`config.mk`:
```
export PLATFORM = asap7
export DESIGN_NAME = aio_ram_check_flat
export DESIGN_NICKNAME = d
export VERILOG_FILES = /design/src/rtl/aio_init_pkg.sv /design/src/rtl/aio_ram_check_if.sv /design/src/rtl/aio_ram_chk_pat_gen.sv /design/src/rtl/aio_ram_check.sv /design/src/flat_wrapper.sv
export SDC_FILE = /design/constraint.sdc
export NUM_CORES = 1
export LEC_CHECK = 0
export BUFFER_PORTS_ARGS = -buffer_cell BUFx2_ASAP7_75t_R
export CORE_MARGIN = 0.5
export CORE_UTILIZATION = 23
export CORNER = WC
export DETAILED_ROUTE_END_ITERATION = 16
export GPL_TIMING_DRIVEN = 0
export PLACE_DENSITY_LB_ADDON = 0.08
export SLEW_MARGIN = 20
export SYNTH_ARGS = -nofsm -noshare
export SYNTH_HDL_FRONTEND = slang
export SYNTH_HIERARCHICAL = 1
export SYNTH_MINIMUM_KEEP_SIZE = 0
export SYNTH_SLANG_ARGS = --single-unit
```
`constraint.sdc`:
```
# times in ps, capacitances in fF
create_clock -name sys_clk -period 1350 [get_ports sys_clk]
set_input_delay 135 -clock sys_clk [delete_from_list [all_inputs] [get_ports sys_clk]]
set_output_delay 135 -clock sys_clk [all_outputs]
set_load 2 [all_outputs]
```
`src/rtl/aio_init_pkg.sv`:
```
// Shared init-sequencer definitions: RAM checker state encoding and default test word.
package aio_init_pkg;

  localparam logic [2:0] ST_IDLE  = 3'd0;
  localparam logic [2:0] ST_WRITE = 3'd1;
  localparam logic [2:0] ST_READ  = 3'd2;
  localparam logic [2:0] ST_FLUSH = 3'd3;
  localparam logic [2:0] ST_DONE  = 3'd4;
  localparam logic [2:0] ST_ERR   = 3'd5;

  localparam logic [15:0] DEF_PATTERN = 16'hA5C3;

  typedef enum logic [2:0] {
    S_IDLE  = ST_IDLE,
    S_WRITE = ST_WRITE,
    S_READ  = ST_READ,
    S_FLUSH = ST_FLUSH,
    S_DONE  = ST_DONE,
    S_ERR   = ST_ERR
  } chk_state_e;

endpackage

```
`src/rtl/aio_ram_check_if.sv`:
```
// RAM access bus between the RAM checker (master) and the RAM under test (slave).
interface aio_ram_check_if #(
  parameter int ADDR_W = 10,
  parameter int DATA_W = 16
);
  logic [ADDR_W-1:0] ram_addr;
  logic              ram_wr_en;
  logic [DATA_W-1:0] ram_wdata;
  logic              ram_rd_en;
  logic [DATA_W-1:0] ram_rdata;

  modport master (output ram_addr, ram_wr_en, ram_wdata, ram_rd_en, input ram_rdata);
  modport slave  (input ram_addr, ram_wr_en, ram_wdata, ram_rd_en, output ram_rdata);
endinterface

```
`src/rtl/aio_ram_chk_pat_gen.sv`:
```
// Address counter and expected-word generator; pass_sel picks PATTERN or ~PATTERN.
module aio_ram_chk_pat_gen #(
  parameter int                ADDR_W  = 10,
  parameter int                DATA_W  = 16,
  parameter logic [DATA_W-1:0] PATTERN = '0
) (
  input  logic              sys_clk,
  input  logic              glbl_rst_n,
  input  logic              clr,
  input  logic              inc,
  input  logic              pass_sel,
  output logic [ADDR_W-1:0] addr,
  output logic [DATA_W-1:0] word,
  output logic              last
);
  logic [ADDR_W-1:0] addr_q;

  // Natural wrap at N-1 hands the next phase a counter already at 0.
  always_ff @(posedge sys_clk or negedge glbl_rst_n) begin
    if (!glbl_rst_n)  addr_q <= '0;
    else if (clr)     addr_q <= '0;
    else if (inc)     addr_q <= addr_q + ADDR_W'(1);
  end

  assign addr = addr_q;
  assign last = &addr_q;
  assign word = (pass_sel ? ~PATTERN : PATTERN) ^ DATA_W'(addr_q);

endmodule

```
`src/rtl/aio_ram_check.sv`:
```
// RAM self-test: write pat^addr to every location, read back and compare.
// Define AIO_RAM_CHK_INV_PASS_EN to add a second pass with pat = ~PATTERN.
//
// state | meaning
// IDLE  | waiting for check_ram_en
// WRITE | writing pattern to addr 0..N-1
// READ  | reading addr 0..N-1, comparing previous read
// FLUSH | comparing final read
// DONE  | one-cycle pass pulse
// ERR   | one-cycle fail pulse, err_addr valid
module aio_ram_check
  import aio_init_pkg::*;
#(
  parameter int                ADDR_W  = 10,
  parameter int                DATA_W  = 16,
  parameter logic [DATA_W-1:0] PATTERN = DATA_W'(DEF_PATTERN)
) (
  input  logic              sys_clk,
  input  logic              glbl_rst_n,
  input  logic              check_ram_en,
  output logic              check_ram_done,
  output logic              check_ram_error,
  output logic [ADDR_W-1:0] err_addr,
  output logic              busy,
  aio_ram_check_if.master   ram
);
`ifdef AIO_RAM_CHK_INV_PASS_EN
  localparam bit INV_PASS = 1'b1;
`else
  localparam bit INV_PASS = 1'b0;
`endif

  chk_state_e        state_q, state_d;
  logic              pass_q, pass_d;
  logic              cnt_clr, wr_en, rd_en, mismatch, last;
  logic              cmp_vld_q;
  logic [ADDR_W-1:0] addr, exp_addr_q;
  logic [DATA_W-1:0] word, exp_word_q;

  aio_ram_chk_pat_gen #(
    .ADDR_W (ADDR_W),
    .DATA_W (DATA_W),
    .PATTERN(PATTERN)
  ) u_pat_gen (
    .sys_clk   (sys_clk),
    .glbl_rst_n(glbl_rst_n),
    .clr       (cnt_clr),
    .inc       (wr_en | rd_en),
    .pass_sel  (pass_q),
    .addr      (addr),
    .word      (word),
    .last      (last)
  );

  assign mismatch = cmp_vld_q && (state_q == S_READ || state_q == S_FLUSH) &&
                    (ram.ram_rdata != exp_word_q);

  always_ff @(posedge sys_clk or negedge glbl_rst_n) begin
    if (!glbl_rst_n) begin
      state_q <= S_IDLE;
      pass_q  <= 1'b0;
    end else begin
      state_q <= state_d;
      pass_q  <= pass_d;
    end
  end

  always_comb begin
    state_d = state_q;
    pass_d  = pass_q;
    cnt_clr = 1'b0;
    wr_en   = 1'b0;
    rd_en   = 1'b0;
    case (state_q)
      S_IDLE: if (check_ram_en) begin
        state_d = S_WRITE;
        pass_d  = 1'b0;
        cnt_clr = 1'b1;
      end
      S_WRITE: begin
        wr_en = 1'b1;
        if (last) state_d = S_READ;
      end
      S_READ: begin
        rd_en = 1'b1;
        if (mismatch)  state_d = S_ERR;
        else if (last) state_d = S_FLUSH;
      end
      S_FLUSH: begin
        if (mismatch) state_d = S_ERR;
        else if (INV_PASS && !pass_q) begin
          state_d = S_WRITE;
          pass_d  = 1'b1;
          cnt_clr = 1'b1;
        end else state_d = S_DONE;
      end
      S_DONE:  state_d = S_IDLE;
      S_ERR:   state_d = S_IDLE;
      default: state_d = S_IDLE;
    endcase
  end

  // One-deep compare pipeline: read data returns the cycle after the strobe.
  always_ff @(posedge sys_clk or negedge glbl_rst_n) begin
    if (!glbl_rst_n) begin
      cmp_vld_q  <= 1'b0;
      exp_addr_q <= '0;
      exp_word_q <= '0;
      err_addr   <= '0;
    end else begin
      cmp_vld_q <= rd_en;
      if (rd_en) begin
        exp_addr_q <= addr;
        exp_word_q <= word;
      end
      if (state_q == S_IDLE && check_ram_en) err_addr <= '0;
      else if (mismatch)                     err_addr <= exp_addr_q;
    end
  end

  assign ram.ram_wr_en    = wr_en;
  assign ram.ram_rd_en    = rd_en;
  assign ram.ram_addr     = (wr_en | rd_en) ? addr : '0;
  assign ram.ram_wdata    = wr_en ? word : '0;
  assign check_ram_done   = (state_q == S_DONE);
  assign check_ram_error  = (state_q == S_ERR);
  assign busy             = (state_q == S_WRITE) || (state_q == S_READ) || (state_q == S_FLUSH);

endmodule

```
`src/flat_wrapper.sv`:
```
// flat-port wrapper written by rule: the top's interface ports become plain ports
module aio_ram_check_flat import aio_init_pkg::*;
#(
  parameter int                ADDR_W  = 10,
  parameter int                DATA_W  = 16,
  parameter logic [DATA_W-1:0] PATTERN = DATA_W'(DEF_PATTERN)
)
  (sys_clk, glbl_rst_n, check_ram_en, check_ram_done, check_ram_error, err_addr, busy, ram_ram_addr, ram_ram_wr_en, ram_ram_wdata, ram_ram_rd_en, ram_ram_rdata);
  aio_ram_check_if #(.ADDR_W(ADDR_W), .DATA_W(DATA_W)) ram_i ();
  input  logic sys_clk;
  input  logic glbl_rst_n;
  input  logic check_ram_en;
  output logic check_ram_done;
  output logic check_ram_error;
  output logic [ADDR_W-1:0] err_addr;
  output logic busy;
  output wire logic [$bits(ram_i.ram_addr)-1:0] ram_ram_addr;
  output wire logic [$bits(ram_i.ram_wr_en)-1:0] ram_ram_wr_en;
  output wire logic [$bits(ram_i.ram_wdata)-1:0] ram_ram_wdata;
  output wire logic [$bits(ram_i.ram_rd_en)-1:0] ram_ram_rd_en;
  input wire logic [$bits(ram_i.ram_rdata)-1:0] ram_ram_rdata;
  assign ram_ram_addr = ram_i.ram_addr;
  assign ram_ram_wr_en = ram_i.ram_wr_en;
  assign ram_ram_wdata = ram_i.ram_wdata;
  assign ram_ram_rd_en = ram_i.ram_rd_en;
  assign ram_i.ram_rdata = ram_ram_rdata;
  aio_ram_check #(.ADDR_W(ADDR_W), .DATA_W(DATA_W), .PATTERN(PATTERN)) u_core (.sys_clk(sys_clk), .glbl_rst_n(glbl_rst_n), .check_ram_en(check_ram_en), .check_ram_done(check_ram_done), .check_ram_error(check_ram_error), .err_addr(err_addr), .busy(busy), .ram(ram_i));
endmodule
```
; Word-level counts from Yosys, hierarchy flattened
; Cells that the tools add are included.
[word_totals]
register_bits = 47
output_inout_bits = 41
elab_cells = 45
[op_classes]
addsub = 1
eq_ne = 9
mux = 16
bitwise_logic = 2
reduce_logical = 11
[ops]
columns = cell, n
row1 = two-way mux 10 bit, 5
row2 = two-way mux 16 bit, 1
row3 = != test 16 bit, 1
row4 = two-way mux 3 bit, 4
row5 = case mux 3 bit (4 select lines), 1
row6 = "adder 10 x 1 -> 10 bit, second input constant", 1
row7 = AND reduction 10 bit, 1
row8 = inverter 5 -> 8 bit, 1
row9 = "equality test 3 x 2 -> 1 bit, second input constant", 2
row10 = "equality test 3 bit, second input constant", 2
row11 = two-way mux 1 bit, 5
row12 = nonzero test 2 bit, 2
row13 = "equality test 3 x 1 -> 1 bit, second input constant", 1
row14 = logical AND 1 bit, 3
row15 = logical NOT 3 bit, 1
row16 = logical OR 1 bit, 3
row17 = "!= test 3 x 1 -> 1 bit, second input constant", 1
row18 = AND reduction 3 bit, 1
row19 = "!= test 2 x 1 -> 1 bit, second input constant", 1
row20 = "!= test 2 bit, second input constant", 1
row21 = OR 1 bit, 1

; Logic depth before layout (Yosys ltp)
[depth]
word_depth = 6
ltp_mapped = 11

; By module
; The synthesis kept the hierarchy.
[by_module_without_submodules]
columns = mod, instances, cells_per_inst, area_per_inst_um2, seq_area_each_um2
row1 = aio_ram_check, 1, 221, 33.344, 15.163
row2 = aio_ram_chk_pat_gen, 1, 77, 10.585, 3.791

; Worst setup path before layout
; No wires, ideal clock.
[synth_timing]
path_type = register to register
startpoint = register u_core.state_q[0]
endpoint = register u_core.u_pat_gen.addr_q[9], in the netlist u_core/u_pat_gen/addr[9]
setup_time_ps = 33.9
arrival_ps = 519.3
slack_ps = 796.8
path_stages_with_launch = 10
synth_period_minus_slack_ps = 553.2
cell_sequence = DFFASRHQNx1 INVx2 AND3x1 BUFx2 OR2x2 BUFx3 BUFx2 AND5x2 AND5x1 AO21x2
[synth_via]
elab_chain_len = 4
[synth_rtl]
columns = element, line_no
row1 = "start, declared", aio_ram_check.sv:33  ; chk_state_e state_q, state_d;
row2 = "start signal, assigned", aio_ram_check.sv:63  ; state_q <= state_d;
row3 = equality test 3 x 1 -> 1 bit / equality test 3 x 2 -> 1 bit (equally long branches), aio_ram_check.sv:74  ; case (state_q)
row4 = two-way mux 1 bit, aio_ram_check.sv:74
row5 = OR 1 bit, aio_ram_check.sv:48  ; .inc (wr_en | rd_en),
row6 = nonzero test 2 bit (no source line), n/a
row7 = "end signal, assigned", aio_ram_chk_pat_gen.sv:22  ; else if (inc) addr_q <= addr_q + ADDR_W'(1);
row8 = "end, declared", aio_ram_chk_pat_gen.sv:16  ; logic [ADDR_W-1:0] addr_q;
; Parallel ways exist; a longest one is shown, timed or not.
; A chain may end at the register's enable or synchronous reset.

; Worst setup path after layout
[layout_timing]
startpoint = register u_core.state_q[0]
endpoint = output port ram_ram_addr[8]
[layout_via]
elab_chain_len = 4
[layout_rtl]
columns = element, line_no
row1 = equality test 3 x 1 -> 1 bit / equality test 3 x 2 -> 1 bit (equally long branches), aio_ram_check.sv:74
row2 = two-way mux 1 bit, aio_ram_check.sv:74
row3 = OR 1 bit (*), aio_ram_check.sv:123  ; assign ram.ram_addr = (wr_en | rd_en) ? addr : '0;
row4 = two-way mux 10 bit (*), aio_ram_check.sv:123
row5 = "end, declared", flat_wrapper.sv:17  ; output wire logic [$bits(ram_i.ram_addr)-1:0] ram_ram_addr;
; Every way passes the cells marked *; elsewhere a longest branch is shown, timed or not.

==> impl_metrics.toml <==
[sta]
rsz0062_at_grt = "no"
slew_viol_final = 0
hold_viol_final = 0
slew_headroom_pct = 60.83
worstMarginPinSlew_ps = 125.3
finalClockSkew_ps = 5.942
finalSetupViolCount = 0
period_needed_ps = 641.9
tns_ps = 0
holdWs_ps = 40.07
min_period_over_period_pct = 47.55
max_clock_freq_mhz = 1558

[final_layout]
nets = 434
drive_above_1_share_pct = 39.18
fin_area_um2 = 54.69
area_delta_synth_final_pct = 24.49
fin_cells = 518
fin_util_pct = 28.84
antenna_cells = 0

[grt]
track_usage_pct = 5.742
grt_pass1_vias = 2915
top_usage_layer = "M2"
gr-total-overflow = 0
grt_max_degree = 22
grt_pass1_wl_um = 1565
gr-usage-m2_pct = 13.17
grt_use_m3_pct = 11.44
grt_use_m4_pct = 1.712

[placed_design]
dp_cells = 510
dpl_cell_area_um2 = 53.86
numPortBuffers = 56
dp_hpwl_um = 751.9
routabilityCongestion = 0.5151

[yosys]
synth_area_um2 = 43.93
yosysWarnings = 34
synth_top_area_cell = "DFFASRHQNx1"
syn_avg_cell_area_um2 = 0.1474
synth-seq-cells = 50
synth_top_area_share_pct = 43.15
yosysSeqAreaShare_pct = 43.15
async_flop_share_pct = 100.0
synth_cell_types = 29
synth_area_leaders = "DFFASRHQNx1 43%, NOR2x1 8.2%, AND2x2 6.2%"
synthFlopType = "DFFASRHQNx1"
synthCells = 298

[critical_path]
regToRegSetupSlack_ps = 740
reg2reg_depth = 9
required_ps = 1215
rr_endpoint = "u_core/u_pat_gen/addr[9]"
r2r-start = "u_core/state_q[0]"
startpoint_type = "flip-flop"
crit_fanout = 10
cp-end-kind = "output pin"
critPathKind = "flip-flop to output pin"
worst_ep_arrival_time_ps = 507

[clock_tree]
clk-insertion-delay-late_ps = 87
cts_tree = "done"
holdBufCountCts = 0
cts_htree_levels = 2
cts_buffer_depth = 2
path_clk_slew_ps = 45
post-cts-setup-buffers = 0
clockRootBuffer = "BUFx4"
cts_buffers = 5
cts.sinks = 50
post_cts_resized = 0

[die]
core_um2 = 189.6
ios = 60
die-area_um2 = 219.6
dieWidth_um = 14.82
die_height_um = 14.82
initial_core_util_pct = 23.17
rows = 51

[pwr]
irDropWorstVdd_uv = 395.9
powerDensity_nw_per_um2 = 1365
power.leakage_nw = 620.3

[routing]
dr.pass1.iters = 4
drc = 0
wl_per_cell_um = 1.936
drt-total-wl_um = 1003
ant_nets = 0
viasPerCell = 5.556
vias = 2878
drt_iter0_drc = 45

[hold_path]
min_path_type = "input port to asynchronous set/reset pin"

[job]
drv_cap = 0

[outcome]
status = "complete, no violations"
## area by class of cell
type	count	area, µm²
tap	102	2.974
buffer	23	2.056
clock inverter	2	0.1458
sequential	50	18.95
fill	956	134.9
multi-input combinational	193	21.46
inverter	29	1.327
clock buffer	6	0.6853
timing repair buffer	58	4.680
tie	55	2.406
## stage by stage
stage,total power [W],setup slack [ps]
after detailed placement,0.00005629,744.7
after global routing,0.00007875,681.3
after global placement,0.00005587,745.1
final,0.00007465,708.1
after floorplan,0.00004650,796.8
after CTS,0.00007624,700.7
## cells in the final DEF (no fill, tap or decap), drive strengths merged
cell type	instances
AND2	31
AND3	9
AND4	5
AND5	4
AO21	40
AOI21	1
AOI211	13
BUF	87
DFFASRHQN	50
INV	31
NAND2	3
NAND3	1
NOR2	41
OA21	1
OAI21	2
OR2	3
OR3	4
OR4	5
TIEHI	50
TIELO	5
XNOR2	9
XOR2	21
## cell families after synthesis
family	Yosys count	share of synthesized area, %
compound gates	57	14.54
xor+xnor	30	11.25
buf+inv	52	7.700
flops	50	43.15
other cells	3	0.2987
simple gates	106	23.07
## cell usage after synthesis (2+ instances only)
cell and n:
TIEHIx1 2, AND5x2 3, OAI21x1 2, NAND2x1 3, BUFx6f 4, NOR2x1 41, XOR2x2 13, INVx2 4
OR2x2 3, AND4x1 5, OR4x1 5, OR3x1 4, AND2x2 31, BUFx3 6, XNOR2x2 8, AO21x2 11
BUFx2 13, XOR2x1 8, AOI211x1 13, AND3x1 9, INVx1 25, DFFASRHQNx1 50, AO21x1 29
## registers in the layout, indices dropped and copies added, names as in the netlist
| signal | count |
|---|---|
| u_core/exp_word_q | 16 |
| u_core/err_addr | 10 |
| u_core/exp_addr_q | 10 |
| u_core/u_pat_gen/addr | 10 |
| u_core/state_q | 3 |
| u_core/cmp_vld_q | 1 |
## metal layers
layer / part of all wire, % / wire length, µm
M7: 0 / 0
M4: 4.2 / 42
M2: 43 / 433
M3: 49 / 493
M5: 3.4 / 34
M6: 0 / 0
## worst max-delay path, cell delays in order (launching register included)
cell and delay [ps]:
DFFASRHQNx1 131, INVx2 41, AND3x1 43, BUFx2 48, OR2x2 48, BUFx3 40
AND2x2 36, BUFx2 31
## where the power goes
part	internal (W)	total [W]	leakage [nW]	switching (W)
combinational	0.0000146	0.0000322	516	0.0000170
clock	0.00000772	0.0000195	13.7	0.0000117
sequential	0.0000208	0.0000230	90.7	0.00000209
total	0.0000432	0.0000746	620	0.0000309
## how the worst max path moves through the flow
stage / startpoint / end / slack [ps]
after floorplan: u_core/state_q[0] / u_core/u_pat_gen/addr[9] / 797
after global placement: u_core/state_q[0] / u_core/u_pat_gen/addr[9] / 745
after detailed placement: u_core/state_q[0] / u_core/u_pat_gen/addr[9] / 745
after CTS: u_core/state_q[0] / ram_ram_addr[8] / 701
after global routing: u_core/state_q[0] / ram_ram_addr[8] / 681
final: u_core/state_q[0] / ram_ram_addr[8] / 708
Power figures use the tool's default switching activity.
